File: src/rtl/spi_master_arbiter.sv
// Round-robin arbiter that shares one SPI master between N requesters:
// it grants one requester, starts a frame, waits for LOAD, then returns the RX word.
module spi_master_arbiter #(
    parameter int M  = 15,
    parameter int N  = 4,
    parameter int TO = 255
) (
    input  logic           clk,
    input  logic           clr,
    input  logic [N-1:0]   req,
    input  logic [N*M-1:0] tx_dat,
    output logic [N-1:0]   gnt,
    output logic [N-1:0]   done,
    output logic           err,
    output logic [M-1:0]   rx_dat,
    output logic           st,
    output logic [M-1:0]   DI,
    input  logic           LOAD,
    input  logic [M-1:0]   DO,
    output logic           busy
);

    localparam int IW = $clog2(N);

    typedef enum logic [2:0] {
        S_IDLE,
        S_START,
        S_WAIT_LO,
        S_WAIT_HI,
        S_DONE
    } state_t;

    state_t         state, state_nx;
    logic [IW-1:0]  last, last_nx;
    logic [IW-1:0]  idx, idx_nx;
    logic [7:0]     wd, wd_nx;
    logic           abort, abort_nx;
    logic [N-1:0]   gnt_nx, done_nx;
    logic           err_nx, st_nx, busy_nx;
    logic [M-1:0]   di_nx, rx_nx;
    logic [IW-1:0]  pick, cand;
    logic           found;

    // First set request scanning upward from last+1, wrapping at N.
    always_comb begin
        pick  = last;
        cand  = '0;
        found = 1'b0;
        for (int unsigned k = 1; k <= N; k++) begin
            cand = IW'((32'(last) + k) % N);
            if (!found && req[cand]) begin
                pick  = cand;
                found = 1'b1;
            end
        end
    end

    always_comb begin
        state_nx = state;
        last_nx  = last;
        idx_nx   = idx;
        wd_nx    = wd;
        abort_nx = abort;
        gnt_nx   = gnt;
        done_nx  = '0;
        err_nx   = 1'b0;
        st_nx    = 1'b0;
        di_nx    = DI;
        rx_nx    = rx_dat;
        case (state)
            S_IDLE: begin
                if (|req) begin
                    idx_nx       = pick;
                    gnt_nx       = '0;
                    gnt_nx[pick] = 1'b1;
                    di_nx        = tx_dat[int'(pick)*M +: M];
                    st_nx        = 1'b1;
                    state_nx     = S_START;
                end
            end
            S_START: begin
                wd_nx    = '0;
                state_nx = S_WAIT_LO;
            end
            S_WAIT_LO: begin
                if (!LOAD) begin
                    wd_nx    = '0;
                    state_nx = S_WAIT_HI;
                end else if (wd == 8'(TO)) begin
                    abort_nx     = 1'b1;
                    done_nx[idx] = 1'b1;
                    err_nx       = 1'b1;
                    state_nx     = S_DONE;
                end else begin
                    wd_nx = wd + 8'd1;
                end
            end
            S_WAIT_HI: begin
                if (LOAD) begin
                    rx_nx        = DO;
                    done_nx[idx] = 1'b1;
                    err_nx       = abort;
                    state_nx     = S_DONE;
                end else if (wd == 8'(TO)) begin
                    abort_nx     = 1'b1;
                    done_nx[idx] = 1'b1;
                    err_nx       = 1'b1;
                    state_nx     = S_DONE;
                end else begin
                    wd_nx = wd + 8'd1;
                end
            end
            S_DONE: begin
                last_nx  = idx;
                gnt_nx   = '0;
                abort_nx = 1'b0;
                state_nx = S_IDLE;
            end
            default: state_nx = S_IDLE;
        endcase
        // done/err/st are registered from the transition into their state.
        busy_nx = (state_nx != S_IDLE);
    end

    always_ff @(posedge clk or negedge clr) begin
        if (!clr) begin
            state  <= S_IDLE;
            last   <= IW'(N - 1);
            idx    <= '0;
            wd     <= '0;
            abort  <= 1'b0;
            gnt    <= '0;
            done   <= '0;
            err    <= 1'b0;
            st     <= 1'b0;
            busy   <= 1'b0;
            DI     <= '0;
            rx_dat <= '0;
        end else begin
            state  <= state_nx;
            last   <= last_nx;
            idx    <= idx_nx;
            wd     <= wd_nx;
            abort  <= abort_nx;
            gnt    <= gnt_nx;
            done   <= done_nx;
            err    <= err_nx;
            st     <= st_nx;
            busy   <= busy_nx;
            DI     <= di_nx;
            rx_dat <= rx_nx;
        end
    end

endmodule

File: config.mk
export PLATFORM = ihp-sg13g2
export DESIGN_NAME = spi_master_arbiter
export DESIGN_NICKNAME = d
export VERILOG_FILES = /design/src/rtl/spi_master_arbiter.sv
export SDC_FILE = /design/constraint.sdc
export NUM_CORES = 1
export LEC_CHECK = 0
export BUFFER_PORTS_ARGS = -buffer_cell sg13g2_buf_2
export CAP_MARGIN = 20
export CORE_AREA = 35 35 129 155
export CTS_CLUSTER_DIAMETER = 100
export DETAILED_ROUTE_END_ITERATION = 12
export DIE_AREA = 0 0 164 190
export PLACE_DENSITY = 0.81
export SLEW_MARGIN = 20
export SYNTH_ARGS = -nofsm -noshare
export SYNTH_HDL_FRONTEND = slang
export SYNTH_SLANG_ARGS = --single-unit
File: constraint.sdc
create_clock -name clk -period 1.52 [get_ports clk]
set_clock_uncertainty 0.1 [all_clocks]
set_input_delay 0.152 -clock clk [delete_from_list [all_inputs] [get_ports clk]]
set_output_delay 0.152 -clock clk [all_outputs]
set_load 0.02 [all_outputs]
==> qor.yml, run 1 <==
grt:
  grt_usage_pct: 7.73
  grt_pass1_wl_um: 25700
  groute.layer.metal2.usage_pct: 19.4
  antenna_found_initial: 0
  grt_max_degree: 17
  grt_pass1_vias: 3292
  gr-usage-metal4_pct: 0.284
  grt-busiest-layer: "Metal2"
  grt_overflow: 0
  use_metal3_pct: 12.0
pwr:
  vdd_drop_max_v: 0.00615
  cell_internal_pwr_uw: 4660
  p_sw_share_pct: 29.9
  power.leakage_uw: 0.262
  seq_power_share_pct: 46.8
  powerDensity_nw_per_um2: 818
  combPwrFrac_pct: 34.2
  power_frac_clock_pct: 19.0
  p_switching_uw: 1990
detailed_routing:
  route.layer.metal2.wl_um: 9050
  wl_metal3_um: 7900
  drtPass1Iterations: 4
  ant_nets: 0
  drcViolationCount: 0
  wirelength_um: 18400
  drt_iter0_markers: 268
  vias_per_cell: 6.25
  vias: 3389
  routedWlPerCell_um: 33.9
  metal4WireLength_um: 1410
setup_path:
  worstSetupPathType: "reg -> reg"
  end_kind: "flop"
  critPathTopFamily: "multiplexers"
  crit_path_start_kind: "flop"
  cp_num_buf_inv: 2
  critPathMaxFanout: 8
  cp_cell_sequence: "mux2_1, nand2_1, nand3_1, buf_2, buf_2, mux2_1, a221oi_1"
  slowest_stage: "dfrbpq_2"
  crit_required_ps: 1580
  worstPathArrival_ps: 1560
  max_stage_delay_ps: 220
worst_hold_path:
  hold_path_class: "in -> reg"
place:
  pre_cts_ws_ps: 95.4
  place_congestion: 0.599
  placed_area_um2: 6610
  dp_hpwl_um: 11900
  io_buffers: 122
finish:
  drive_gt1_share_pct: 28.8
  syn_to_final_growth_pct: 49.7
  diodes: 0
  nNetsFinal: 619
  design_area_um2: 8130
  postLayoutCoreUtil_pct: 74.1
clock_tree:
  numClockSinks: 57
  cts_buffers: 17
  cts.root.buffer_cell: "buf_4"
  clk_pin_slew_ps: 30
  cts_max_level: 4
  worstSkewPairLatency_ps: 330
  cts_tree: "built"
  clockBufferDepth: 2
synth:
  synth-xor-area-share_pct: 0.267
  netlist_area_um2: 5430
  yosysTopAreaCell: "dfrbpq_1"
  synth_compound_area_share_pct: 15.8
  synth-simple-area-share_pct: 13.9
  yosys_warnings: 1
  synth_comb_area_leader: "compound AO/OA/AOI/OAI gates"
  seq_area_frac_synth_pct: 51.4
  synth_cells: 313
  syn-num-nets: 395
  synthTopCellsByArea: "dfrbpq_1 51%, mux2_1 10%, a221oi_1 6.4%, inv_1 4.9%, a21oi_1 3.2%"
  yosysTopAreaCellShare_pct: 51.4
  synth.distinct_cells: 31
  synth_mux_area_share_pct: 10.4
  avgSynthCellArea_um2: 17.3
  synth-seq-cells: 57
die:
  die_x_um: 164
  die-area_um2: 31200
  io_pins: 123
  die_h_um: 190
  rows: 31
  start_util_pct: 49.5
  tap_cells: 0
  core_um2: 11000
sta:
  setup_ws_ps: 14.8
  drv_fanout: 1
  worstMarginPinSlew_ps: 241
  slew_headroom_pct: 90.4
  fin_crit_ps: 1510
  maxSlewViolCount: 0
  min_period_over_period_pct: 99.0
  fmax_mhz: 664
  setup_viol_count_final: 0
  hold_viol_final: 0
  fin_setup_tns_ps: 0
outcome:
  violations: "fanout limit"
  outcome: "complete, but fails checks"
job:
  maxCapViolCount: 0
[layer usage]
layer,vias up,share of wire [%]
Metal2,1585,49
Metal4,2,7.7
Metal1,1589,-
Metal5,-,0.0054
Metal3,213,43
[per-stage QoR]
step	hold slack, ps	instances	power [µW]
2_1_floorplan	149	313	4410
6_report	27.7	542	6650
5_1_grt	20.8	542	6950
3_5_place_dp	182	451	5160
4_1_cts	8.42	540	6520
3_3_place_gp	171	451	5100
[registers in the layout, indices dropped and copies added (netlist names)]
name	flops
wd	8
idx	2
busy	1
err	1
st	1
done	4
rx_dat	15
state	3
gnt	4
DI	15
abort	1
last	2
[layout by cell type, fill, tap and decap left out, types with 3 or more instances in the layout]
cell	instances
o21ai_1	17
nor4_1	4
buf_2	132
and2_1	19
buf_1	24
dlygate4sd3_1	66
inv_1	56
a21o_1	8
nand2b_1	7
a22oi_1	6
nand2_1	15
nand3_1	8
nor2_1	12
dfrbpq_1	56
mux2_1	31
and3_1	3
a21oi_1	19
a221oi_1	24
buf_8	16
or2_1	3
[cells in the mapped netlist (all sizes together)]
master  instances
a22oi           6
nor2           13
nand3           8
nor2b           2
and2           19
mux2           31
buf            17
nand2b          7
a21o            8
or4             1
nand3b          1
and3            4
o21ai          17
nor4            5
or2             3
a21oi          20
a221oi         24
inv            49
nand2          17
dfrbpq         57
xor2            1
nor3            1
nand4           2
[power groups by stage]
stage	sequential (µW)	combinational, µW	clock [µW]
floorplan	3300	1100	0
global placement	3080	2020	0
detailed placement	3090	2070	0
CTS	3080	2180	1260
global route	3150	2450	1350
finish	3110	2270	1270
[what timing repair did]
item                                   CTS  global route
gates resized for setup                  0             5
setup endpoints to repair                0            11
endpoints found under the hold margin   36             1
hold buffers                            65             1
setup buffers                            0             1
[worst min-delay path, cell delays in order]
cell     delay (ps)
buf_2            70
nor4_2           60
a21oi_1         100
[cell type report]
cell class	count	area (µm²)
inverter	49	267
multi-input combinational	190	2190
sequential	57	2790
fill	414	2840
clock buffer	17	392
clock inverter	7	38.1
timing repair buffer	222	2450
[kinds of logic (layout without fill, tap and decap cells)]
kind of cell / Yosys count / after routing
xor gates and xnor gates: 1 / 1
DFF: 57 / 57
buffers and inverters: 66 / 295
muxes: 31 / 31
and+or+nand+nor: 83 / 83
AOI/OAI and AO/OA: 75 / 75
[path summary, 6_finish.rpt]
path	depth (start not counted)	startpoint	to	slack, ps
max	7	last[1]	DI[11]	10
max in group asynchronous	4	clr	rx_dat[13]	520
min reg2reg	2	gnt[0]	gnt[0]	190
min	3	req[2]	busy	30
max reg2reg	7	last[1]	DI[11]	10
min in group asynchronous	2	clr	DI[14]	340
(Power assumes the default switching activity.)
==> inputs of run 2 (changes only) <==
--- a/config.mk
+++ b/config.mk
@@ -7,11 +7,11 @@
 export LEC_CHECK = 0
 export BUFFER_PORTS_ARGS = -buffer_cell sg13g2_buf_2
 export CAP_MARGIN = 20
-export CORE_AREA = 35 35 129 155
+export CORE_AREA = 35 35 130 156
 export CTS_CLUSTER_DIAMETER = 100
 export DETAILED_ROUTE_END_ITERATION = 12
-export DIE_AREA = 0 0 164 190
-export PLACE_DENSITY = 0.81
+export DIE_AREA = 0 0 165 191
+export PLACE_DENSITY = 0.79
 export SLEW_MARGIN = 20
 export SYNTH_ARGS = -nofsm -noshare
 export SYNTH_HDL_FRONTEND = slang
==> run 2 against run 1 <==
Net effect:
- the flow still finishes with violations (fanout limit)
- die area grew 1.1%
- sequential power is essentially flat
- power shrank 0.49%
- critical path type is now in -> reg
- largest cell class unchanged
- highest routed layer unchanged
==> qor.yml, run 2 (synthesis results as in run 1) <==
die:
  tap_cells: 0  # unchanged
  start_util_pct: 49.0  # was 49.5%
  rows: 31  # unchanged
  core_um2: 11100  # was 11000 µm²
  die_h_um: 191  # was 190 µm
  die_x_um: 165  # was 164 µm
  io_pins: 123  # unchanged
  die-area_um2: 31500  # was 31200 µm²
sta:
  setup_ws_ps: 14.6  # was 14.8 ps
  slew_headroom_pct: 90.4  # about the same
  min_period_over_period_pct: 99.0  # about the same
  setup_viol_count_final: 0  # unchanged
  fmax_mhz: 664  # about the same
  worstMarginPinSlew_ps: 242  # was 241 ps
  fin_crit_ps: 1510  # about the same
  maxSlewViolCount: 0  # unchanged
  hold_viol_final: 0  # unchanged
  drv_fanout: 1  # unchanged
  fin_setup_tns_ps: 0  # unchanged
setup_path:
  worstSetupPathType: "in -> reg"  # was reg -> reg
  critPathMaxFanout: 7  # was 8
  worstPathArrival_ps: 1590  # was 1560 ps
  crit_path_start_kind: "input port"  # was flop
  crit_required_ps: 1600  # was 1580 ps
  end_kind: "flop"  # unchanged
grt:
  grt_usage_pct: 7.53  # was 7.73%
  grt_max_degree: 17  # unchanged
  grt_pass1_wl_um: 25300  # was 25700 µm
  antenna_found_initial: 0  # unchanged
  grt_pass1_vias: 3343  # was 3292
  grt_overflow: 0  # unchanged
finish:
  final_common_cell: "buf_2"  # unchanged
  multiInputGateArea_um2: 2200  # was 2190 µm²
  diodes: 0  # unchanged
  reg.largest.list: "DI: 15 flops, rx_dat: 15 flops, wd: 8 flops"  # unchanged
  drive_gt1_share_pct: 28.3  # was 28.8%
  postLayoutCoreUtil_pct: 73.1  # was 74.1%
  syn_to_final_growth_pct: 49.2  # was 49.7%
  nFillCells: 456  # was 414
  layout_common_cells: "124 x buf_2, 61 x dlygate4sd3_1, 56 x dfrbpq_1, 56 x inv_1, 33 x buf_1"  # was 132 x buf_2, 66 x dlygate4sd3_1, 56 x dfrbpq_1, 56 x inv_1, 31 x mux2_1
  design_area_um2: 8100  # was 8130 µm²
  seq_area_um2: 2790  # unchanged
  nNetsFinal: 618  # was 619
clock_tree:
  numClockSinks: 57  # unchanged
  worstSkewPairLatency_ps: 320  # was 330 ps
  clk_pin_slew_ps: 30  # about the same
  cts.root.buffer_cell: "buf_4"  # unchanged
  cts_tree: "built"  # unchanged
  cts_max_level: 4  # unchanged
  cts_buffers: 17  # unchanged
  clockBufferDepth: 2  # unchanged
job:
  maxCapViolCount: 0  # unchanged
place:
  place_congestion: 0.593  # was 0.599
  pre_cts_ws_ps: 35.4  # was 95.4 ps
  placed_area_um2: 6620  # was 6610 µm²
  dp_hpwl_um: 11800  # was 11900 µm
  io_buffers: 122  # unchanged
detailed_routing:
  ant_nets: 0  # unchanged
  drt_iter0_markers: 256  # was 268
  drtPass1Iterations: 5  # was 4
  drcViolationCount: 0  # unchanged
  wirelength_um: 17800  # was 18400 µm
  vias: 3288  # was 3389
  vias_per_cell: 6.08  # was 6.25
  routedWlPerCell_um: 32.8  # was 33.9 µm
outcome:
  violations: "fanout limit"  # unchanged
  outcome: "complete, but fails checks"  # unchanged
pwr:
  vdd_drop_max_v: 0.00835  # was 0.00615 V
  power.leakage_uw: 0.264  # was 0.262 µW
  powerDensity_nw_per_um2: 816  # was 818 nW/µm²
  p_total_uw: 6620  # was 6650 µW
worst_hold_path:
  hold_path_class: "in -> reg"  # unchanged
## run 2: cell count changes in the layout (fill, tap and decap cells not counted), sizes merged
| cell | previous run | this run |
|---|---|---|
| dlygate4sd3 | 66 | 61 |
| buf | 173 | 177 |
## run 2: routing by layer
| layer | global-route usage [%] | vias to the layer above | routed length (µm) |
|---|---|---|---|
| Metal3 | 11.6 | 183 | 7680 |
| Metal2 | 18.4 | 1515 | 8730 |
| Metal5 | 0 | - | 50 |
| Metal4 | 0.831 | 5 | 1290 |
| Metal1 | - | 1585 | - |
## run 2: path summary, 6_finish.rpt
kind | start | depth (start not counted) | end | slack [ps]
min in group asynchronous | clr | 2 | rx_dat[4] | 320
max in group asynchronous | clr | 4 | DI[8] | 550
max | req[0] | 10 | DI[8] | 10
min | tx_dat[43] | 4 | DI[13] | 9
min reg2reg | wd[5] | 2 | wd[5] | 180
max reg2reg | last[0] | 8 | DI[8] | 60
## run 2: per-stage QoR
step                hold WS [ps]  cells
CTS                         1.44    537
global placement             173    452
floorplan                    149    313
detailed placement           173    452
global route                2.89    541
finish                      9.16    541
## run 2: layout make-up
type	instances	share of cell area, %
timing repair buffer	221	29.8
clock inverter	7	0.470
inverter	49	3.29
multi-input combinational	190	27.1
clock buffer	17	4.84
sequential	57	34.5
## run 2: where the power goes
group	switching (µW)	total (µW)	internal (µW)
clock network	435	1240	804
registers	249	3100	2850
logic	1250	2280	1030
total	1940	6620	4680
## run 2: timing repair
| item | in CTS | in global routing |
|---|---|---|
| setup endpoints to repair | 0 | 9 |
| hold endpoints to repair | 36 | 0 |
| hold buffers | 61 | 0 |
| setup buffers | 0 | 4 |
| gates resized for setup | 0 | 6 |
## run 2: critical path, cell delays in order
cell and delay (ps):
dlygate4sd3_1 370, buf_2 100, or2_1 100, a21o_1 120, nand3_1 70, buf_4 130
buf_1 110, buf_1 130, mux2_1 190, a221oi_1 120
